==> src/rtl/uart_tx_serializer.sv <==
// uart_tx_serializer
//   Serialises one DATA_BITS-wide payload per frame onto a UART line:
//   start bit (0), data LSB first, optional parity, STOP_BITS stop bits (1).
//   Bit timing comes from baud_clk. Its rising edges, detected in the clk
//   domain, are the only moments at which tx may change.
//
// Ports
//   clk      in   system clock, all logic on posedge
//   reset    in   asynchronous, active-high reset
//   baud_clk in   bit-rate square wave, synchronous to clk
//   tx_data  in   payload, sampled only at handshake
//   tx_valid in   producer has tx_data available
//   tx_ready out  high only in IDLE; the frame is accepted on tx_valid & tx_ready
//   tx       out  registered serial line, idle high
//   tx_busy  out  high whenever not in IDLE
//   tx_done  out  one-cycle pulse on the tick that closes the last stop bit
//
// Handshake: a transfer happens on any posedge where tx_valid and tx_ready
// are both high. tx_data and tx_valid are ignored in all other cycles.
module uart_tx_serializer #(
  parameter int DATA_BITS  = 8,
  parameter int PARITY_EN  = 0,
  parameter int PARITY_ODD = 0,
  parameter int STOP_BITS  = 1
) (
  input  logic                 clk,
  input  logic                 reset,
  input  logic                 baud_clk,
  input  logic [DATA_BITS-1:0] tx_data,
  input  logic                 tx_valid,
  output logic                 tx_ready,
  output logic                 tx,
  output logic                 tx_busy,
  output logic                 tx_done
);

  localparam int MAX_CNT = (DATA_BITS > STOP_BITS) ? DATA_BITS : STOP_BITS;
  localparam int CNT_W   = (MAX_CNT > 1) ? $clog2(MAX_CNT) : 1;
  localparam logic [CNT_W-1:0] LAST_DATA = CNT_W'(DATA_BITS - 1);
  localparam logic [CNT_W-1:0] LAST_STOP = CNT_W'(STOP_BITS - 1);
  localparam logic PAR_EN  = (PARITY_EN != 0);
  localparam logic PAR_ODD = (PARITY_ODD != 0);

  typedef enum logic [2:0] {
    IDLE   = 3'd0,
    SYNC   = 3'd1,
    START  = 3'd2,
    DATA   = 3'd3,
    PARITY = 3'd4,
    STOP   = 3'd5
  } state_t;

  state_t               state_q, state_d;
  logic                 baud_q;
  logic                 tick;
  logic [DATA_BITS-1:0] shift_q, shift_d;
  logic [CNT_W-1:0]     cnt_q, cnt_d;
  logic                 par_q, par_d;
  logic                 tx_q, tx_d;

  // One clk-wide pulse per baud_clk rising edge.
  assign tick = baud_clk & ~baud_q;
  assign tx   = tx_q;

  always_ff @(posedge clk or posedge reset) begin
    if (reset) begin
      state_q <= IDLE;
      baud_q  <= 1'b0;
      shift_q <= '0;
      cnt_q   <= '0;
      par_q   <= 1'b0;
      tx_q    <= 1'b1;
    end else begin
      state_q <= state_d;
      baud_q  <= baud_clk;
      shift_q <= shift_d;
      cnt_q   <= cnt_d;
      par_q   <= par_d;
      tx_q    <= tx_d;
    end
  end

  // Every tx change is computed on a tick and registered, so the line moves
  // only on the cycle after a tick and each bit lasts one baud period.
  always_comb begin
    state_d  = state_q;
    shift_d  = shift_q;
    cnt_d    = cnt_q;
    par_d    = par_q;
    tx_d     = tx_q;
    tx_ready = 1'b0;
    tx_busy  = 1'b1;
    tx_done  = 1'b0;

    case (state_q)
      IDLE: begin
        tx_ready = 1'b1;
        tx_busy  = 1'b0;
        tx_d     = 1'b1;
        // A tick in the handshake cycle is ignored: SYNC waits for the next
        // one, which keeps the start bit a full period long.
        if (tx_valid) begin
          shift_d = tx_data;
          par_d   = ^tx_data;
          cnt_d   = '0;
          state_d = SYNC;
        end
      end

      SYNC: begin
        if (tick) begin
          tx_d    = 1'b0;
          cnt_d   = '0;
          state_d = START;
        end
      end

      START: begin
        if (tick) begin
          tx_d    = shift_q[0];
          shift_d = shift_q >> 1;
          cnt_d   = '0;
          state_d = DATA;
        end
      end

      DATA: begin
        if (tick) begin
          if (cnt_q == LAST_DATA) begin
            cnt_d = '0;
            if (PAR_EN) begin
              tx_d    = par_q ^ PAR_ODD;
              state_d = PARITY;
            end else begin
              tx_d    = 1'b1;
              state_d = STOP;
            end
          end else begin
            tx_d    = shift_q[0];
            shift_d = shift_q >> 1;
            cnt_d   = cnt_q + CNT_W'(1);
          end
        end
      end

      PARITY: begin
        if (tick) begin
          tx_d    = 1'b1;
          cnt_d   = '0;
          state_d = STOP;
        end
      end

      STOP: begin
        if (tick) begin
          if (cnt_q == LAST_STOP) begin
            tx_done = 1'b1;
            cnt_d   = '0;
            state_d = IDLE;
          end else begin
            cnt_d = cnt_q + CNT_W'(1);
          end
        end
      end

      default: begin
        tx_d    = 1'b1;
        cnt_d   = '0;
        state_d = IDLE;
      end
    endcase
  end

endmodule

==> config.mk <==
export PLATFORM = asap7
export DESIGN_NAME = uart_tx_serializer
export DESIGN_NICKNAME = d
export VERILOG_FILES = /design/src/rtl/uart_tx_serializer.sv
export SDC_FILE = /design/constraint.sdc
export NUM_CORES = 1
export LEC_CHECK = 0
export BUFFER_PORTS_ARGS = -buffer_cell BUFx2_ASAP7_75t_R
export CAP_MARGIN = 10
export CORE_MARGIN = 3
export CORE_UTILIZATION = 57
export CORNER = BC
export DETAILED_ROUTE_END_ITERATION = 8
export PLACE_DENSITY_LB_ADDON = 0.1
export SETUP_SLACK_MARGIN = 40.0
export SKIP_LAST_GASP = 1
export SLEW_MARGIN = 20
export SYNTH_ARGS = -nofsm -noshare
export SYNTH_HDL_FRONTEND = slang
export SYNTH_SLANG_ARGS = --single-unit
export TNS_END_PERCENT = 30
==> constraint.sdc <==
# times in ps, capacitances in fF
create_clock -name clk -period 210 [get_ports clk]
set_input_delay 31.5 -clock clk [delete_from_list [all_inputs] [get_ports clk]]
set_output_delay 31.5 -clock clk [all_outputs]
set_load 5 [all_outputs]
### Yosys cells after proc, flatten, opt, wreduce, memory -nomap -nowiden

Index checks and enable logic that the tools add are counted.

* register bits: 16
* input bits: 12
* output and inout bits: 4
* logic and storage cells: 65

* add/sub/neg operators: 1
* eq/ne operators: 16
* muxes and demuxes: 32
* bitwise logic cells: 3
* reduce and logical (&&, ||, !) cells: 8

Operators with widths (number)
* $mux 3: 14
* $mux 8: 4
* $pmux 8 s3: 1
* $ne 2x2->1 const B: 9
* $pmux 3 s6: 1
* $pmux 3 s4: 1
* $mux 1: 10
* $reduce_and 5->1: 2
* $eq 3x3->1 const B: 3
* $reduce_and 8->1: 1
* $eq 3x2->1 const B: 2
* $logic_not 3->1: 2
* $pmux 1 s5: 1
* $reduce_and 4->1: 1
* $add 3x1->3 const B: 1
* $eq 3x1->1 const B: 1
* $reduce_bool 3->1: 1
* $reduce_or 3->1: 1
* $ne 2x1->1 const B: 1
* $not 1->1: 2
* $and 1x1->1: 1

### Longest topological paths before layout

Gate-level depths: netlist of the first run.

* word-level depth: 4
* mapped depth: 6
* gate-level depth less buffers: 4

### Least setup slack after synthesis of the first run

No wires, ideal clock.

* path type: reg-to-output
* from: register state_q[2]
* to: output port tx_done
* arrival time: 132.7 ps
* required time: 178.5 ps
* slack: 45.8 ps
* cell stages (with the launch flop): 4
* path through: DFFASRHQNx1 BUFx6f INVx1 AND5x1

* word-level cells in the longest chain between the ends: 2

Ends and longest elaborated chain
* from (decl): line 53 `state_t state_q, state_d;`
* from (signal assigned): line 74 `state_q <= state_d;`
* $eq 3x3->1: line 95 `case (state_q)`
* $mux 1: line 95
* to (decl): line 34 `output logic tx_done`

No other way between the ends.

### Final worst setup path of the first run

* from: register state_q[2]
* to: output port tx_busy

* word-level cells in the longest chain between the ends: 2

Ends and longest elaborated chain
* $logic_not 3->1: line 95
* $mux 1: line 95
* to (decl): line 33 `output logic tx_busy,`

No other way between the ends.

==> results of run 1 <==
-- metrics by stage --
stage	utilization [%]	setup slack, ps	hold WS (ps)	instance area, um^2	std cells
final	85.8	32.5	10.9	21.6	207
after global routing	85.8	29.3	9.71	21.6	207
after CTS	81.7	31.5	10.3	20.6	201
after detailed placement	72.9	30.1	35.7	18.4	181
after global placement	72.9	34.4	35.7	18.4	181
after floorplan	-	45.8	21.5	16.4	130
-- flip-flops by register name, indices dropped and copies added, names as in the netlist --
| signal | count |
|---|---|
| shift_q | 8 |
| cnt_q | 3 |
| state_q | 3 |
| baud_q | 1 |
| tx | 1 |
-- routing by layer --
| layer | global-route usage [%] | routed length, um | vias up |
|---|---|---|---|
| M4 | 1.44 | 57 | 12 |
| M2 | 7.75 | 136 | 768 |
| M7 | 0 | 0 | - |
| M3 | 7.19 | 211 | 141 |
| M1 | - | - | 507 |
| M6 | 0 | 0 | 0 |
| M5 | 1.77 | 19 | 0 |
-- worst max-delay path: cells and delay by family (launching register included) --
kind,cells,cell delay (ps)
DFF,1,49
buffers and inverters,3,40
and+or+nand+nor,1,23
-- timing repair --
item / CTS / global route
gates resized for setup: 17 / 9
pin swaps: 6 / 5
setup buffers: 16 / 6
hold endpoints to repair: 1 / 0
hold buffers: 1 / 0
setup endpoints to repair: 15 / 17
-- layout make-up --
type,instances,area (um^2)
well taps,36,1.05
clock buffers,3,0.219
multi-input cells,75,8.47
fillers,89,3.57
repair buffers,44,4.27
inverters,17,0.846
flip-flops and latches,16,6.07
tie cells,16,0.700
-- power by group through the flow --
stage | combinational (W) | clock, W | sequential (W)
floorplan | 0.000400 | 0 | 0.000208
global placement | 0.000424 | 0 | 0.000213
detailed placement | 0.000429 | 0 | 0.000215
CTS | 0.000523 | 0.0000560 | 0.000198
global route | 0.000579 | 0.0000589 | 0.000201
finish | 0.000563 | 0.0000558 | 0.000199
-- path summary, 6_finish.rpt --
path / start / to / slack (ps) / depth (start not counted)
setup / recovery: state_q[2] / tx_busy / 33 / 4
hold / removal: baud_clk / baud_q / 11 / 2
setup reg to reg: state_q[1] / shift_q[7] / 33 / 5
hold reg to reg: tx / tx / 49 / 2
max in group asynchronous: reset / tx / 171 / 3
min in group asynchronous: reset / shift_q[6] / 13 / 3
-- cell usage in the layout (no fill, tap or decap), drive strengths merged, types with 4 or more instances in the layout --
cell,instances
DFFASRHQN,16
NAND2,4
BUF,47
AO21,18
OA21,11
AND2,4
OA211,5
AND3,10
AO221,4
INV,17
TIEHI,16
OR3,5
-- kinds of logic (layout without fill, tap and decap cells) --
| logic type | count (synthesis) | after routing |
|---|---|---|
| compound gates | 47 | 47 |
| simple gates | 27 | 27 |
| buf+inv | 23 | 64 |
| flops | 16 | 16 |
| other cells | 1 | 16 |
| xor+xnor | 1 | 1 |
==> impl_metrics.tcl, run 1 <==
set metrics [dict create \
    status "finished clean" \
    cp-start-kind "register" \
    drive_gt1_share_pct 48.0 \
    path_class "reg2out" \
    path_clk_slew_ps 20 \
    intPower_w 0.000496 \
    numPortBuffers 15 \
    ys_warn_count 1 \
    grt_pass1_vias 1245 \
    synthAdderAreaFrac_pct 0 \
    drt_drc_violations_left 0 \
    grt_pass1_wl_um 603 \
    clk_latency_ps 33 \
    place.gp.congestion 0.480 \
    fmax_ghz 5.63 \
    syn_avg_cell_area_um2 0.137 \
    hold_viol_final 0 \
    slew_violations 0 \
    grt_usage_pct 3.72 \
    synth_area_um2 15.7 \
    gr-total-overflow 0 \
    pwr-share-clk_pct 6.8 \
    nets 185 \
    place_hpwl_um 264 \
    die_area_um2 127 \
    synth-seq-cells 16 \
    cp.required_ps 179 \
    cts_made_buffers 3 \
    h-tree-depth 1 \
    core_um2 25.2 \
    finalCritPeriodShare_pct 84.5 \
    synth_flop_cell "DFFASRHQNx1" \
    drt_iter0_markers 30 \
    wire_per_inst_um 2.05 \
    hp-class "in2reg" \
    syn_to_final_growth_pct 37.4 \
    layout_min_cycle_time_ps 177 \
    skew_ps 2.40 \
    cpMaxStageDelayCell "DFFASRHQNx1" \
    cp_cell_sequence "BUFx3, AND3x4, INVx2, BUFx6f" \
    avgViaCountPerCell 6.90 \
    worst_pin_slew_ps 46.0 \
    synth_cell_types 31 \
    rows 18 \
    power_frac_comb_pct 68.9 \
    switching_share_pct 39.4 \
    vias 1428 \
    first_pass_iters 3 \
    synth_top_area_share_pct 38.6 \
    power_w 0.000818 \
    grt_max_degree 17 \
    start_util_pct 62.4 \
    end_kind "primary output" \
    seqPwrFrac_pct 24.3 \
    io_pins 16 \
    synthArstFlopShare_pct 100 \
    synth_commonest_cells "17 x AO21x1, 16 x DFFASRHQNx1, 16 x INVx1, 11 x OA21x2, 10 x AND3x1" \
    cp_max_fo 5 \
    synth_xor_area_share_pct 1.11 \
    antenna_left 0 \
    synthTopCellsByArea "DFFASRHQNx1 39%, AO21x1 9.5%, OA21x2 7.1%, AND3x1 5.6%, INVx1 4.4%" \
    fp.dieW_um 11.3 \
    power_density_mw_per_mm2 37800 \
    synth_compound_area_share_pct 33.5 \
    post-synth-top-count-cell "AO21x1" \
    wirelength_um 425 \
    p_leak_nw 13.5 \
    setup_tns_ps 0 \
    max_stage_delay_ps 49 \
    yosysSeqAreaShare_pct 38.6 \
    p_sw_w 0.000323 \
    maxCapViolations 0 \
    rsz0062_at_grt "yes" \
    relSlewSlack_pct 85.6 \
    clock_path_buffers 2 \
    setup_viol_count_final 0 \
    synth_comb_area_leader "compound AO/OA/AOI/OAI gates" \
    clock_sinks 16 \
    ir_drop_v 0.0162 \
    cts_tree "built" \
    die_y_um 11.3 \
    cts_root_buf "BUFx2" \
    synthSimpleGateAreaFrac_pct 16.9 \
    antennaDiodeCount 0 \
    critPathArrivalTime_ps 146 \
    synthCells 115 \
    synth_area_leader_cell "DFFASRHQNx1" \
]
(Power assumes the default switching activity.)
==> run 2: changes to the inputs <==
Clock period 210 ps to 180 ps, I/O delays scaled along.
==> run 2 against run 1 <==
The run now ends with setup timing unresolved. Wire length shrank 18%. Sequential cell count unchanged. Via count fell by 10%. Die area stayed put. Cell count is 4.3% lower. Final area shrank 4.5%. Critical path depth increased by 1. Utilization fell by 3.8 points. Power increased by 9.9%. Global-route usage decreased by 0.37 points. Clock skew down 0.48 ps. Sequential share of layout area up 1.3 points. Largest cell class unchanged.
==> impl_metrics.tcl, run 2 (synthesis gave the netlist of run 1 again) <==
set metrics [dict create \
    holdWs_ps 7.32 \
    grt_max_degree 17 \
    rsz0062_at_grt "yes" \
    cp_max_fo 5 \
    numPortBuffers 15 \
    slew_violations 0 \
    relSlewSlack_pct 67.8 \
    io_pins 16 \
    fin_ws_ps -2.66 \
    setup_viol_count_final 3 \
    stdcell_count 198 \
    top_regs "shift_q (8), cnt_q (3), state_q (3)" \
    r2r-start "state_q[2]" \
    clock_path_buffers 2 \
    die_area_um2 127 \
    placed_cells 182 \
    syn_to_final_growth_pct 31.3 \
    path_class "reg2out" \
    fmax_ghz 5.47 \
    drt_iter0_markers 35 \
    vias 1285 \
    fp.dieW_um 11.3 \
    die_y_um 11.3 \
    hold_viol_final 0 \
    setup_tns_ps -5.89 \
    gr-total-overflow 0 \
    reg2reg_depth 6 \
    nets 176 \
    grt_pass1_wl_um 556 \
    grt_usage_pct 3.36 \
    cts_made_buffers 3 \
    drt_drc_violations_left 0 \
    cp.required_ps 153 \
    power_density_mw_per_mm2 43500 \
    status "complete, but fails checks" \
    wire_per_inst_um 1.76 \
    start_util_pct 62.4 \
    grt_pass1_vias 1228 \
    r2r_end "cnt_q[2]" \
    end_kind "primary output" \
    cts_root_buf "BUFx2" \
    finalCritPeriodShare_pct 101 \
    h-tree-depth 1 \
    place.gp.congestion 0.514 \
    nFillCells 121 \
    maxCapViolations 0 \
    clk_latency_ps 32 \
    core_um2 25.2 \
    cp-start-kind "register" \
    antennaDiodeCount 0 \
    final_cell_mix "17 x AO21x1, 17 x BUFx2, 16 x DFFASRHQNx1, 16 x TIEHIx1, 14 x INVx1" \
    hp-class "in2reg" \
    skew_ps 1.92 \
    rows 18 \
    p_leak_nw 12.1 \
    drive_gt1_share_pct 45.1 \
    r2r_slack_ps -2 \
    worstSetupEndpoint "tx_busy" \
    ir_drop_v 0.0200 \
    violations "setup timing" \
    path_clk_slew_ps 20 \
    first_pass_iters 4 \
    wirelength_um 348 \
    layout_min_cycle_time_ps 183 \
    avgViaCountPerCell 6.49 \
    largest_reg_flops 8 \
    place_hpwl_um 243 \
    worst_pin_slew_ps 103 \
    critPathArrivalTime_ps 156 \
    cts_tree "built" \
    antenna_left 0 \
    largest_register "shift_q" \
    startpoint "state_q[2]" \
    clock_sinks 16 \
]
[run 2: cell types whose count changed in the layout (fill, tap and decap cells not counted), sizes merged]
cell | previous run | this run
BUF | 47 | 38
[run 2: power by group]
group	switching, W	total [W]	internal [W]
registers	0.0000216	0.000230	0.000208
clock network	0.0000410	0.0000637	0.0000228
logic	0.000288	0.000605	0.000318
[run 2: how the worst min path moves through the flow]
stage / start / endpoint / cells past startpoint
6_report: baud_clk / baud_q / 2
2_1_floorplan: baud_clk / baud_q / 0
3_3_place_gp: baud_clk / baud_q / 1
3_5_place_dp: baud_clk / baud_q / 1
5_1_grt: baud_clk / baud_q / 2
4_1_cts: baud_clk / baud_q / 2
[run 2: layout make-up]
class / instances / area (um^2) / area share, %
clock buffers: 3 / 0.219 / 1.06
multi-input cells: 75 / 8.47 / 41.0
inverters: 17 / 0.831 / 4.02
well taps: 36 / 1.05 / 5.08
repair buffers: 35 / 3.32 / 16.1
tie cells: 16 / 0.700 / 3.39
flip-flops and latches: 16 / 6.07 / 29.4
[run 2: worst max-delay path: stages (launching register included)]
cell and delay (ps):
DFFASRHQNx1 48, BUFx6f 20, BUFx6f 13, AND3x4 21, INVx2 6, BUFx6f 13
[run 2: per-stage QoR]
| stage | cell area, um^2 | utilization (%) | setup slack (ps) | power (W) |
|---|---|---|---|---|
| 6_report | 20.7 | 82.0 | -2.66 | 0.000899 |
| 5_1_grt | 20.7 | 82.0 | -6.89 | 0.000926 |
| 4_1_cts | 20.3 | 80.7 | -1.50 | 0.000891 |
| 3_5_place_dp | 18.6 | 73.7 | 9.41 | 0.000771 |
| 3_3_place_gp | 18.6 | 73.7 | 9.97 | 0.000767 |
| 2_1_floorplan | 16.5 | - | 19.3 | 0.000712 |
[run 2: metal layers]
layer / wire [um] / track usage, %
M7: 0 / 0
M6: 0 / 0
M5: 20 / 1.48
M4: 52 / 1.76
M3: 168 / 6.71
M2: 107 / 6.42
[run 2: repair_timing]
action	in CTS	in global routing
setup buffers	10	1
pin swaps	2	4
endpoints found under the setup margin	18	18
endpoints found under the hold margin	1	0
resized for setup	15	4
cloned	1	0
hold buffers	1	0
==> run 3: changes to the inputs <==
--- a/config.mk
+++ b/config.mk
@@ -9,3 +9,3 @@
 export CAP_MARGIN = 10
-export CORE_MARGIN = 3
+export CORE_MARGIN = 1.5
 export CORE_UTILIZATION = 57
@@ -13,3 +13,3 @@
 export DETAILED_ROUTE_END_ITERATION = 8
-export PLACE_DENSITY_LB_ADDON = 0.1
+export PLACE_DENSITY_LB_ADDON = 0.2
 export SETUP_SLACK_MARGIN = 40.0
--- a/constraint.sdc
+++ b/constraint.sdc
@@ -4,2 +4,2 @@
 set_output_delay 27 -clock clk [all_outputs]
-set_load 5 [all_outputs]
+set_load 10 [all_outputs]
==> run 3 against run 2 <==
The flow still finishes with violations (setup timing). Power grew 5.7%. Utilization fell by 2.7 points. Sequential power is essentially flat. Register-to-register slack better by 5 ps. Hold slack better by 1.3 ps. Setup slack improved by 0.87 ps. Non-clock buffer count is 4 higher. Highest routed layer unchanged.
==> impl_metrics.tcl, run 3 (synthesis gave the netlist of run 1 again) <==
set metrics [dict create \
    worst_pin_slew_ps 103 \
    path_class "reg2out" \
    placed_cells 187 \
    hp-class "in2reg" \
    io_pins 16 \
    maxCapViolations 0 \
    relSlewSlack_pct 67.7 \
    cp.required_ps 153 \
    holdPathStages 2 \
    numPortBuffers 15 \
    fin_ws_ps -1.79 \
    first_pass_iters 3 \
    syn_to_final_growth_pct 35.5 \
    r2r-start "state_q[0]" \
    wire_per_inst_um 1.71 \
    start_util_pct 58.5 \
    status "complete, but fails checks" \
    placed_cell_area_um2 19.2 \
    top_regs "shift_q (8), cnt_q (3), state_q (3)" \
    power_w 0.000950 \
    nets 180 \
    hold_end "baud_q" \
    clk_latency_ps 32 \
    power_density_mw_per_mm2 44600 \
    grt_usage_pct 6.22 \
    place.gp.congestion 0.500 \
    seqCellArea_um2 6.07 \
    r2r_slack_ps 3 \
    skew_ps 2.98 \
    cts_root_buf "BUFx2" \
    fp.dieW_um 8.25 \
    stdcell_count 204 \
    wirelength_um 348 \
    fmax_ghz 5.50 \
    end_kind "primary output" \
    largest_reg_flops 8 \
    hold_start "baud_clk" \
    critPathArrivalTime_ps 155 \
    antenna_left 0 \
    cts_tree "built" \
    slew_violations 0 \
    vias 1314 \
    place_hpwl_um 247 \
    ir_drop_v 0.0198 \
    violations "setup timing" \
    r2r_end "shift_q[4]" \
    cp_max_fo 4 \
    drive_gt1_share_pct 47.0 \
    rows 19 \
    drt_drc_violations_left 0 \
    die_area_um2 68.1 \
    core_um2 26.9 \
    cts_made_buffers 3 \
    holdWs_ps 8.59 \
    h-tree-depth 1 \
    nFillCells 129 \
    grt_pass1_vias 1226 \
    antennaDiodeCount 0 \
    grt_max_degree 17 \
    rsz0062_at_grt "yes" \
    final_area_um2 21.3 \
    layout_min_cycle_time_ps 182 \
    hold_viol_final 0 \
    avgViaCountPerCell 6.44 \
    finalCritPeriodShare_pct 101 \
    die_y_um 8.25 \
    path_clk_slew_ps 21 \
    multi_input_area_um2 8.49 \
    p_leak_nw 12.9 \
    setup_viol_count_final 2 \
    cp-start-kind "register" \
    final_cell_mix "17 x BUFx2, 16 x AO21x1, 16 x DFFASRHQNx1, 16 x TIEHIx1, 14 x INVx1" \
    largest_register "shift_q" \
    final_common_cell "BUFx2" \
    clock_sinks 16 \
    grt_pass1_wl_um 555 \
    utilization_pct 79.3 \
    gr-total-overflow 0 \
    clock_path_buffers 2 \
    drt_iter0_markers 14 \
    reg2reg_depth 7 \
]
==> run 3: repair_timing <==
action                                 4_1_cts  5_1_grt
setup endpoints to repair                   18       19
setup buffers                                8        5
pin swaps                                    1        6
gates resized for setup                     13        9
hold buffers                                 1        0
gates cloned                                 0        0
endpoints found under the hold margin        1        0
==> run 3: where the power goes <==
part	total, W	internal [W]	switching, W
combinational	0.000652	0.000347	0.000306
sequential	0.000233	0.000208	0.0000250
clock	0.0000645	0.0000228	0.0000417
total	0.000950	0.000578	0.000373
==> run 3: worst max-delay path by stage <==
stage,depth (start not counted),endpoint,startpoint
finish,4,tx_done,state_q[2]
global placement,5,shift_q[7],state_q[1]
detailed placement,5,shift_q[7],state_q[1]
CTS,3,tx_done,cnt_q[0]
global route,4,tx_busy,state_q[2]
floorplan,5,tx,state_q[1]
==> run 3: worst max-delay path, cell delays in order, from the launching register on <==
cell and delay [ps]:
DFFASRHQNx1 56, BUFx6f 21, INVx5 5, AND5x2 22, BUFx6f 17
==> run 3: metal layers <==
layer	vias to the layer above	share of wire (%)	track usage [%]	wire length, um
M5	0	3.7	2.15	13
M3	97	53	13.2	184
M2	706	33	12.9	116
M1	498	-	-	-
M6	0	0	0	0
M7	-	0	0	0
M4	13	9.5	1.94	33
==> run 3: through the flow <==
step / TNS (ps) / setup slack [ps]
floorplan: 0 / 18.1
global placement: 0 / 10.1
detailed placement: 0 / 9.58
CTS: -0.709 / -0.709
global route: -10.2 / -5.21
finish: -3.51 / -1.79
==> run 3: area by class of cell <==
type / instances / share of cell area [%]
Clock buffer: 3 / 1.03
Inverter: 17 / 3.90
Multi-Input combinational cell: 75 / 39.8
Sequential cell: 16 / 28.5
Tap cell: 38 / 5.20
Tie cell: 16 / 3.28
Timing Repair Buffer: 39 / 18.3
